===== src/rtl/ezm_cpu_pkg.sv =====
// Shared opcodes, MISC sub-op codes and halt-FSM encoding for the ezm_cpu_p core.
package ezm_cpu_pkg;

  localparam logic [2:0] OP_MISC = 3'b000;
  localparam logic [2:0] OP_LDI  = 3'b001;
  localparam logic [2:0] OP_ST   = 3'b010;
  localparam logic [2:0] OP_ADD  = 3'b011;
  localparam logic [2:0] OP_SUB  = 3'b100;
  localparam logic [2:0] OP_BGT  = 3'b101;
  localparam logic [2:0] OP_LD   = 3'b110;
  localparam logic [2:0] OP_CLC  = 3'b111;

  // MISC sub-ops, matched against the whole operand field
  localparam int unsigned MISC_NOP  = 0;
  localparam int unsigned MISC_NOT  = 1;
  localparam int unsigned MISC_NEG  = 2;
  localparam int unsigned MISC_SHL  = 3;
  localparam int unsigned MISC_SHR  = 4;
  localparam int unsigned MISC_HALT = 5;

  typedef enum logic {
    StRun  = 1'b0,
    StHalt = 1'b1
  } state_e;

endpackage


===== src/rtl/ezm_cpu_alu.sv =====
// Combinational datapath: computes the new accumulator and carry for one instruction.
module ezm_cpu_alu
  import ezm_cpu_pkg::*;
#(
  parameter int unsigned DATA_W = 8,
  parameter int unsigned OPW    = 5
) (
  input  logic [DATA_W-1:0] acc_i,
  input  logic [DATA_W-1:0] opnd_i,
  input  logic [DATA_W-1:0] imm_i,
  input  logic [2:0]        opcode_i,
  input  logic [OPW-1:0]    subop_i,
  output logic [DATA_W-1:0] result_o,
  output logic              carry_o,
  output logic              carry_we_o,
  output logic              acc_we_o
);

  logic [DATA_W:0] sum;
  logic [DATA_W:0] diff;

  // Extra top bit carries the carry-out / borrow.
  assign sum  = {1'b0, acc_i} + {1'b0, opnd_i};
  assign diff = {1'b0, acc_i} - {1'b0, opnd_i};

  // Decode opcode and sub-op into result, carry and write enables.
  always_comb begin
    result_o   = acc_i;
    carry_o    = 1'b0;
    carry_we_o = 1'b0;
    acc_we_o   = 1'b0;
    unique case (opcode_i)
      OP_MISC: begin
        case (subop_i)
          OPW'(MISC_NOT): begin
            result_o = ~acc_i;
            acc_we_o = 1'b1;
          end
          OPW'(MISC_NEG): begin
            result_o = '0 - acc_i;
            acc_we_o = 1'b1;
          end
          OPW'(MISC_SHL): begin
            result_o   = {acc_i[DATA_W-2:0], 1'b0};
            carry_o    = acc_i[DATA_W-1];
            carry_we_o = 1'b1;
            acc_we_o   = 1'b1;
          end
          OPW'(MISC_SHR): begin
            result_o   = {1'b0, acc_i[DATA_W-1:1]};
            carry_o    = acc_i[0];
            carry_we_o = 1'b1;
            acc_we_o   = 1'b1;
          end
          default: ;
        endcase
      end
      OP_LDI: begin
        result_o = imm_i;
        acc_we_o = 1'b1;
      end
      OP_ADD: begin
        result_o   = sum[DATA_W-1:0];
        carry_o    = sum[DATA_W];
        carry_we_o = 1'b1;
        acc_we_o   = 1'b1;
      end
      OP_SUB: begin
        result_o   = diff[DATA_W-1:0];
        carry_o    = diff[DATA_W];
        carry_we_o = 1'b1;
        acc_we_o   = 1'b1;
      end
      OP_LD: begin
        result_o = opnd_i;
        acc_we_o = 1'b1;
      end
      OP_CLC: begin
        carry_o    = 1'b0;
        carry_we_o = 1'b1;
      end
      default: ; // ST and BGT leave acc and carry alone
    endcase
  end

endmodule


===== src/rtl/ezm_cpu_p.sv =====
// Accumulator CPU top: register bank, pc, flags, halt FSM and valid/ready handshake.
module ezm_cpu_p
  import ezm_cpu_pkg::*;
#(
  parameter int unsigned DATA_W = 8,
  parameter int unsigned REG_AW = 3,
  parameter int unsigned OPW    = 5,
  parameter int unsigned PC_W   = 8
) (
  input  logic              clk,
  input  logic              rst,
  input  logic [OPW+2:0]    instr_i,
  input  logic              instr_valid_i,
  output logic              instr_ready_o,
  input  logic              resume_i,
  output logic [DATA_W-1:0] acc_o,
  output logic [PC_W-1:0]   pc_o,
  output logic              carry_o,
  output logic              zero_o,
  output logic              halted_o
);

  localparam int unsigned Depth = 2 ** REG_AW;

  state_e              state_q, state_d;
  logic [DATA_W-1:0]   acc_q, acc_d;
  logic [PC_W-1:0]     pc_q, pc_d;
  logic                carry_q, carry_d;
  logic                zero_q, zero_d;
  logic [DATA_W-1:0]   bank_q [Depth];

  logic [2:0]          opcode;
  logic [OPW-1:0]      operand;
  logic [REG_AW-1:0]   reg_idx;
  logic [DATA_W-1:0]   bank_rd;
  logic [DATA_W-1:0]   imm;
  logic [PC_W-1:0]     acc_pc;
  logic [DATA_W-1:0]   alu_result;
  logic                alu_carry, alu_carry_we, alu_acc_we;
  logic                fire, is_halt, bgt_taken;

  assign opcode  = instr_i[OPW+2:OPW];
  assign operand = instr_i[OPW-1:0];
  assign reg_idx = operand[REG_AW-1:0];
  assign bank_rd = bank_q[reg_idx];

  // Immediate is sign-extended when narrower than the word, truncated otherwise;
  // acc is zero-extended or truncated to pc width for the branch offset.
  always_comb begin
    imm    = '0;
    acc_pc = '0;
    for (int i = 0; i < DATA_W; i++) begin
      imm[i] = (i < OPW) ? operand[i] : operand[OPW-1];
    end
    for (int i = 0; i < PC_W; i++) begin
      acc_pc[i] = (i < DATA_W) ? acc_q[i] : 1'b0;
    end
  end

  ezm_cpu_alu #(
    .DATA_W (DATA_W),
    .OPW    (OPW)
  ) u_alu (
    .acc_i      (acc_q),
    .opnd_i     (bank_rd),
    .imm_i      (imm),
    .opcode_i   (opcode),
    .subop_i    (operand),
    .result_o   (alu_result),
    .carry_o    (alu_carry),
    .carry_we_o (alu_carry_we),
    .acc_we_o   (alu_acc_we)
  );

  assign instr_ready_o = (state_q == StRun);
  assign fire          = instr_valid_i & instr_ready_o;
  assign is_halt       = (opcode == OP_MISC) && (operand == OPW'(MISC_HALT));
  assign bgt_taken     = (opcode == OP_BGT) && (bank_rd > acc_q);

  // Next-state for architectural registers and the halt FSM.
  always_comb begin
    state_d = state_q;
    acc_d   = acc_q;
    pc_d    = pc_q;
    carry_d = carry_q;
    zero_d  = zero_q;
    unique case (state_q)
      StRun: begin
        if (fire) begin
          pc_d = bgt_taken ? (pc_q - acc_pc) : (pc_q + PC_W'(1));
          if (alu_acc_we) begin
            acc_d  = alu_result;
            zero_d = (alu_result == '0);
          end
          if (alu_carry_we) begin
            carry_d = alu_carry;
          end
          if (is_halt) begin
            state_d = StHalt;
          end
        end
      end
      StHalt: begin
        if (resume_i) begin
          state_d = StRun;
        end
      end
      default: state_d = StRun;
    endcase
  end

  // Architectural state register.
  always_ff @(posedge clk or negedge rst) begin
    if (!rst) begin
      state_q <= StRun;
      acc_q   <= '0;
      pc_q    <= '0;
      carry_q <= 1'b0;
      zero_q  <= 1'b1;
    end else begin
      state_q <= state_d;
      acc_q   <= acc_d;
      pc_q    <= pc_d;
      carry_q <= carry_d;
      zero_q  <= zero_d;
    end
  end

  // Register bank, written by a fired ST.
  always_ff @(posedge clk or negedge rst) begin
    if (!rst) begin
      for (int i = 0; i < Depth; i++) begin
        bank_q[i] <= '0;
      end
    end else if (fire && (opcode == OP_ST)) begin
      bank_q[reg_idx] <= acc_q;
    end
  end

  assign acc_o    = acc_q;
  assign pc_o     = pc_q;
  assign carry_o  = carry_q;
  assign zero_o   = zero_q;
  assign halted_o = (state_q == StHalt);

endmodule


===== config.mk =====
export PLATFORM = ihp-sg13g2
export DESIGN_NAME = ezm_cpu_p
export DESIGN_NICKNAME = d
export VERILOG_FILES = /design/src/rtl/ezm_cpu_pkg.sv /design/src/rtl/ezm_cpu_alu.sv /design/src/rtl/ezm_cpu_p.sv
export SDC_FILE = /design/constraint.sdc
export NUM_CORES = 1
export LEC_CHECK = 0
export BUFFER_PORTS_ARGS = -buffer_cell sg13g2_buf_2
export CAP_MARGIN = 20
export CORE_MARGIN = 20
export CORE_UTILIZATION = 55
export DETAILED_ROUTE_END_ITERATION = 16
export PLACE_DENSITY = 0.82
export SYNTH_ARGS = -nofsm -noshare
export SYNTH_HDL_FRONTEND = slang
export SYNTH_HIERARCHICAL = 1
export SYNTH_SLANG_ARGS = --single-unit

===== constraint.sdc =====
create_clock -name clk -period 4.5 [get_ports clk]
set_input_delay 0.225 -clock clk [delete_from_list [all_inputs] [get_ports clk]]
set_output_delay 0.225 -clock clk [all_outputs]
set_load 0.02 [all_outputs]

# Word-level counts from Yosys, hierarchy flattened
# Index checks and enable logic that the tools add are counted.
# classes
addsub,5
order_cmp,3
n_eq_ne,12
mux,19
n_bitwise,4
reduce_logical,13
# op_table
cell,n
$bwmux W64,1
$pmux W8 S5,1
$mux W8,4
$pmux W8 S4,1
$bmux W8 S3,1
$demux W8 S3,1
$eq A3 B3 Y1 const B,4
$eq A5 B2 Y1 const B,2
$eq A5 B3 Y1 const B,2
$add A8 B8 Y9,1
$sub A8 B8 Y9,1
$add A8 B1 Y8 const B,1
$gt A8 B8 Y1,1
$logic_not A8 Y1,1
$not A8 Y8,1
$pmux W1 S2,4
$reduce_or A4 Y1,2
$sub A1 B8 Y8 const A,1
$sub A8 B8 Y8,1
$eq A3 B2 Y1 const B,2
$reduce_and A3 Y1,2
$eq A5 B1 Y1 const B,1
$mux W1,5
$ge A4 B4 Y1 const B,1
other kinds (11),14
# totals
register_bits,83
elab_cells,69

# Depth between registers and ports, before layout
# Gate-level depths: netlist of run 1.
# logic_depth
ltp_word,7
mapped_depth,18
ltp_nobuf,14

# Modules after synthesis
# The synthesis of run 1 kept the hierarchy.
# modules_own_cells
mod,n_inst,cells_each,area_per_inst_um2,seq_area_each_um2
ezm_cpu_p,1,410,8522.2,4066.1
ezm_cpu_alu,1,292,2860.4,0.0

# Least setup slack after synthesis of run 1
# Ideal clock, no wire load.
# synth_path
kind,input-to-reg
start,input instr_i[0]
end,"register zero_q, in the netlist zero_o"
setup_time_ns,0.119
arrival_time_ns,2.168
t_required_ns,4.381
slack_ns,2.213
cell_stages,17
n_path_buf,3
path_cell_list,buf_16 > buf_16 > mux2_1 > mux4_1 > a21oi_2 > inv_1 > buf_8 > nor2b_1 > a221oi_1 > a221oi_1 > or4_1 > a21oi_2 > nor2b_1 > or4_1 > nor4_1 > a21oi_1 > a21o_1
# synth_between
elab_chain_len,7
elab_cells_between_ends,17
# synth_rtl
item,line_no,text
start: declaration,ezm_cpu_p.sv:12,"input logic [OPW+2:0] instr_i,"
$not A3 Y4 (not written as such) (*),ezm_cpu_p.sv:45,assign bank_rd = bank_q[reg_idx];
$bmux W8 S3 (*),ezm_cpu_p.sv:45,
$mux W8 (not written as such) (*) (2 in series),ezm_cpu_p.sv:45,
net bank_rd[3],ezm_cpu_p.sv:35,logic [DATA_W-1:0] bank_rd;
$sub A8 B8 Y9 / $add A8 B8 Y9 (equally long branches),"ezm_cpu_alu.sv:24, ezm_cpu_alu.sv:23",
$pmux W8 S5 (*),ezm_cpu_alu.sv:32,unique case (opcode_i)
net alu_result[7],ezm_cpu_p.sv:38,logic [DATA_W-1:0] alu_result;
$logic_not A8 Y1 (*),ezm_cpu_p.sv:93,zero_d = (alu_result == '0);
end signal: assignment,ezm_cpu_p.sv:125,zero_q <= zero_d;
end: declaration,ezm_cpu_p.sv:29,"logic zero_q, zero_d;"
# The timed path passes the listed nets; every way through them passes the cells marked *. The select of a mux whose other input is x is not followed.
# A chain may end at the register's enable or synchronous reset.

# Worst setup path after layout of run 1
# layout_path
start,input instr_i[1]
end,"register zero_q, in the netlist zero_o"
# The elaborated chain is that of the path after synthesis.

==> flow_summary.json, run 1 <==
{
  "start_kind": "primary input",
  "ios": 32,
  "clock.fmax_mhz": 385,
  "grt_overflow": 0,
  "numCtsBuffers": 17,
  "setup_viol": 0,
  "drtIter0Drc": 412,
  "maxSlewViolCount": 0,
  "grt_pass1_wl_um": 37200,
  "vias_per_cell": 7.31,
  "initial_core_util_pct": 56.7,
  "drv_fanout": 1,
  "hpwl_um": 17100,
  "synth_warnings": 4,
  "clk_latency_ns": 0.29,
  "hold_class": "in2reg",
  "avgRoutedWirePerCell_um": 30.3,
  "critPathSlowestCell": "mux4_1",
  "failed_checks": "max-fanout violations",
  "drt-metal2-wl_um": 12200,
  "firstDrtPassIters": 5,
  "cp_slowest_stage_delay_ns": 0.30,
  "die_area_um2": 33800,
  "finalClockSkew_ns": 0.00689,
  "cts_tree": "built",
  "syn_area_um2": 11400,
  "synth_flop_cell": "dfrbpq_1",
  "cp.required_ns": 4.68,
  "n_fill_cell": 1038,
  "cts_max_level": 4,
  "via_count": 5698,
  "tapCellCount": 0,
  "diodes": 0,
  "clkSinkCount": 83,
  "core_area_um2": 20100,
  "clkSlewWorstSetupHoldPaths_ns": 0.03,
  "synth_cells": 702,
  "layout_commonest_cell": "mux2_1",
  "setup_tns_ns": 0,
  "slew_headroom_pct": 60.3,
  "dr_wl_metal4_um": 1630,
  "p_leak_nw": 567,
  "layout_common_cells": "86 x mux2_1, 83 x dfrbpq_1, 75 x buf_1",
  "portBuffers": 31,
  "maxCapViolCount": 0,
  "worstSetupEndpointType": "flop",
  "final_nets": 781,
  "wl_um": 23600,
  "hold_viol": 0,
  "grt_max_degree": 17,
  "clockBufferDepth": 2,
  "period_minus_slack_ns": 2.60,
  "routabilityCongestion": 0.550,
  "rsz0062_at_grt": "false",
  "post_cts_resized": 0,
  "drc": 0,
  "synth_seq_area_share_pct": 35.7,
  "cp_cell_sequence": "buf_2 -> buf_1 -> buf_1 -> mux4_1 -> mux2_1 -> buf_1 -> nand2b_1 -> o21ai_1 -> a221oi_1 -> or4_1 -> a21oi_2 -> nor2b_1 -> or4_1 -> nor4_1 -> a21oi_1 -> a21o_1",
  "grt_usage_pct": 9.53,
  "synthDistinctLibCells": 41,
  "cellPowerDensity_nw_per_um2": 264,
  "die_h_um": 184,
  "ant_nets": 0,
  "ys_ff_latch": 83,
  "seqCellArea_um2": 4070,
  "fin_crit_sh_pct": 57.8,
  "postCtsSetupRepairBufs": 0,
  "antenna_found_initial": 0,
  "wl_metal3_um": 9750,
  "cts_hold_buffers": 0,
  "tightest_slew_ns": 0.995,
  "clockRootBuffer": "buf_8",
  "outcome": "finished with violations",
  "synth_nets": 714,
  "ir_drop_uv": 4590,
  "drive_above_1_share_pct": 9.36,
  "chipWidth_um": 184,
  "grt_pass1_vias": 5480,
  "crit_fanout": 6,
  "syn_area_per_cell_um2": 16.2,
  "crit_arrival_ns": 2.78,
  "rows": 37,
  "path_class": "in2reg",
  "area_growth_pct": 7.22,
  "whs_ns": 0.0958,
  "multi_input_area_um2": 6240,
  "crit_path_frequent_cell": "buf_1"
}
[layer usage]
layer / vias to the layer above / share of wire, % / track usage (%)
Metal1: 2705 / - / -
Metal2: 2675 / 51 / 25.6
Metal3: 305 / 41 / 13.7
Metal4: 13 / 6.9 / 0.349
Metal5: - / 0.31 / 0
[logic make-up after synthesis]
logic type	synth area share, %
mux	18.8
compound gates	13.5
xor+xnor	3.32
flops	35.7
buf+inv	9.50
simple gates	19.1
[path summary, 6_finish.rpt]
kind                             from    endpoint  slack (ns)  cells after the start
setup / recovery           instr_i[1]      zero_o        1.90                     16
max in group asynchronous         rst   bank_q[5]        3.40                      5
min in group asynchronous         rst  bank_q[51]        0.33                      2
setup reg to reg             acc_o[1]      zero_o        2.08                     12
hold / removal               resume_i    halted_o         0.1                      2
hold reg to reg               pc_o[7]     pc_o[7]        0.28                      1
[stage by stage]
step / setup slack (ns) / utilization, % / power (mW) / cells / area (um^2)
finish: 1.90 / 60.8 / 3.22 / 780 / 12200
global route: 1.77 / 60.8 / 3.37 / 780 / 12200
CTS: 1.95 / 60.8 / 3.22 / 780 / 12200
detailed placement: 1.68 / 56.7 / 2.41 / 750 / 11400
global placement: 1.68 / 56.7 / 2.37 / 750 / 11400
floorplan: 2.21 / - / 2.17 / 702 / 11400
[layout make-up]
type	instances	area share, %
sequential	83	33.3
timing repair buffer	106	6.76
inverter	40	2.11
clock inverter	13	0.580
multi-input combinational	521	51.1
clock buffer	17	6.14
[Yosys cell counts, types with 8 or more instances]
| library cell | n | area share (%) |
|---|---|---|
| nand3_1 | 21 | 1.7 |
| nor2b_1 | 14 | 1.1 |
| o21ai_1 | 49 | 3.9 |
| and2_1 | 19 | 1.5 |
| buf_4 | 10 | 1.3 |
| mux2_1 | 86 | 14 |
| nor4_1 | 9 | 0.86 |
| nor2_1 | 53 | 3.4 |
| inv_1 | 35 | 1.7 |
| a21oi_1 | 41 | 3.3 |
| nand2b_1 | 19 | 1.5 |
| buf_8 | 8 | 1.7 |
| nand4_1 | 11 | 1.1 |
| nor3_1 | 16 | 1.3 |
| a21o_1 | 14 | 1.6 |
| buf_1 | 33 | 2.1 |
| nand2_1 | 47 | 3.0 |
| xnor2_1 | 19 | 2.4 |
| mux4_1 | 12 | 4.0 |
| a22oi_1 | 25 | 2.4 |
| dfrbpq_1 | 83 | 36 |
| a221oi_1 | 13 | 1.7 |
[power by group]
group | internal, mW | switching, mW
clock network | 0.540 | 0.259
registers | 1.24 | 0.0968
logic | 0.437 | 0.648
[sequential cells by signal (all words and copies together), names as in the netlist]
| register | cells |
|---|---|
| bank_q | 64 |
| zero_o | 1 |
| acc_o | 8 |
| halted_o | 1 |
| carry_o | 1 |
| pc_o | 8 |
[critical path, delay by kind of cell]
family                 cells  cell delay (ns)
AO/OA/AOI/OAI              5             0.56
buffers and inverters      4             0.66
multiplexers               2             0.51
AND/OR/NAND/NOR            5             0.82
Note: power is estimated with default switching activity, not from simulation.
==> run 2, diff against run 1 <==
PLACE_DENSITY = 0.85   (was 0.82)
clock period = 2.1 ns   (was 4.5 ns; I/O delays follow)
==> flow_summary.json, run 2 (same netlist as run 1, synthesis figures left out) <==
{
  "outcome": "finished with violations",
  "wl_metal3_um": 9920,
  "rsz0062_at_grt": "true",
  "chipWidth_um": 184,
  "drc": 0,
  "tapCellCount": 0,
  "drtIter0Drc": 649,
  "cp.required_ns": 2.27,
  "start_kind": "flop",
  "hold_class": "in2async",
  "final_nets": 894,
  "wl_um": 25600,
  "largest_register_ffs": 64,
  "clockBufferDepth": 2,
  "diodes": 0,
  "setup_tns_ns": -0.354,
  "path_class": "reg2reg",
  "postLayoutCellArea_um2": 13300,
  "slew_headroom_pct": 82.9,
  "period_minus_slack_ns": 2.21,
  "setup_ws_ns": -0.115,
  "via_count": 6347,
  "r2r_cells": 14,
  "grt_max_degree": 17,
  "initial_core_util_pct": 56.7,
  "tightest_slew_ns": 0.428,
  "utilization_pct": 66.4,
  "ios": 32,
  "drt-metal2-wl_um": 13000,
  "cellPowerDensity_nw_per_um2": 548,
  "ir_drop_uv": 6210,
  "cp_slowest_stage_delay_ns": 0.24,
  "routabilityCongestion": 0.500,
  "grt_usage_pct": 10.2,
  "numCtsBuffers": 17,
  "n_fill_cell": 911,
  "path_buf_inv": 1,
  "top_register": "bank_q",
  "drv_fanout": 1,
  "die_h_um": 184,
  "p_leak_nw": 525,
  "hpwl_um": 19000,
  "startpoint": "bank_q[60]",
  "whs_ns": 0.0448,
  "clkSinkCount": 83,
  "dpl-instance-area_um2": 12200,
  "vias_per_cell": 7.11,
  "worstSetupEndpointType": "flop",
  "critPathSlowestCell": "mux4_1",
  "failed_checks": "max-fanout violations, negative setup slack",
  "layout_commonest_cell": "buf_1",
  "rows": 37,
  "portBuffers": 31,
  "grt_pass1_wl_um": 40200,
  "firstDrtPassIters": 6,
  "cpLargestDelayFamily": "simple AND/OR/NAND/NOR gates",
  "fin_crit_sh_pct": 105,
  "area_growth_pct": 17.1,
  "antenna_found_initial": 0,
  "avgRoutedWirePerCell_um": 28.7,
  "cts_tree": "built",
  "drive_above_1_share_pct": 14.7,
  "r2r-end": "pc_o[6]",
  "maxCapViolCount": 0,
  "core_area_um2": 20100,
  "dr_wl_metal4_um": 2540,
  "grt_overflow": 0,
  "die_area_um2": 33800,
  "grt_pass1_vias": 5894,
  "crit_arrival_ns": 2.39,
  "layout_common_cells": "160 x buf_1, 85 x mux2_1, 75 x dfrbpq_1",
  "maxSlewViolCount": 0,
  "clkSlewWorstSetupHoldPaths_ns": 0.03,
  "ant_nets": 0,
  "cp.depth": 14,
  "cp-endpoint": "pc_o[6]",
  "r2r_setup_slack_ns": -0.11,
  "r2r_start": "bank_q[60]",
  "clock.fmax_mhz": 451,
  "cts_max_level": 4,
  "cp_cell_sequence": "mux2_1 -> mux4_1 -> nand2b_1 -> a21oi_1 -> o21ai_1 -> a21oi_1 -> or3_1 -> a21o_1 -> buf_1 -> nand4_1 -> nand4_1 -> xnor2_1 -> nor2_2 -> xnor2_1",
  "clk_latency_ns": 0.30,
  "setup_viol": 4,
  "finalClockSkew_ns": 0.0118,
  "hold_viol": 0,
  "clockRootBuffer": "buf_8",
  "crit_fanout": 6
}
## run 2: timing repair
item	4_1_cts	5_1_grt
setup buffers	8	18
resized for setup	6	30
hold buffers	1	0
pin swaps	19	28
hold endpoints to repair	1	0
endpoints found under the setup margin	7	13
## run 2: metal layers
| metal | GRT usage (%) | part of all wire, % | vias up |
|---|---|---|---|
| Metal5 | 0 | 0.56 | - |
| Metal4 | 0.833 | 9.9 | 13 |
| Metal3 | 14.1 | 39 | 447 |
| Metal2 | 27.7 | 51 | 2951 |
| Metal1 | - | - | 2936 |
## run 2: area by class of cell
| cell class | instances | area [um^2] | area share [%] |
|---|---|---|---|
| multi-input combinational | 521 | 6350 | 47.6 |
| clock buffer | 17 | 749 | 5.62 |
| clock inverter | 13 | 70.8 | 0.531 |
| inverter | 40 | 263 | 1.97 |
| sequential | 83 | 4080 | 30.6 |
| timing repair buffer | 219 | 1820 | 13.7 |
## run 2: metrics by stage
step                setup WS [ns]  total power, mW  std cells
floorplan                  0.0101             4.66        702
global placement           -0.179             5.28        840
CTS                       -0.0535             7.18        879
global route               -0.201             7.64        893
finish                     -0.115             7.31        893
detailed placement         -0.255             5.41        840
## run 2: worst min path at each step
stage                     startpoint         end  slack, ns  depth (start not counted)
after CTS                        rst  bank_q[40]       0.03                          1
after global placement      resume_i    halted_o       0.24                          2
final                            rst  bank_q[40]       0.04                          1
after floorplan             resume_i    halted_o       0.18                          1
after detailed placement    resume_i    halted_o       0.26                          2
after global routing             rst  bank_q[40]       0.04                          1
## run 2: report_power, final
group,total [mW],internal [mW],switching (mW)
Sequential,2.92,2.67,0.254
Combinational,2.69,1.16,1.53
Clock,1.70,1.16,0.538
Total,7.31,4.99,2.32
## run 2: worst reg2reg max path: cells and delay by family (launching register included)
kind	cells	stage delay, ns
multiplexers	2	0.38
buffers and inverters	1	0.09
flip-flops	1	0.20
AND/OR/NAND/NOR	5	0.61
XOR/XNOR	2	0.26
AO/OA/AOI/OAI	4	0.56
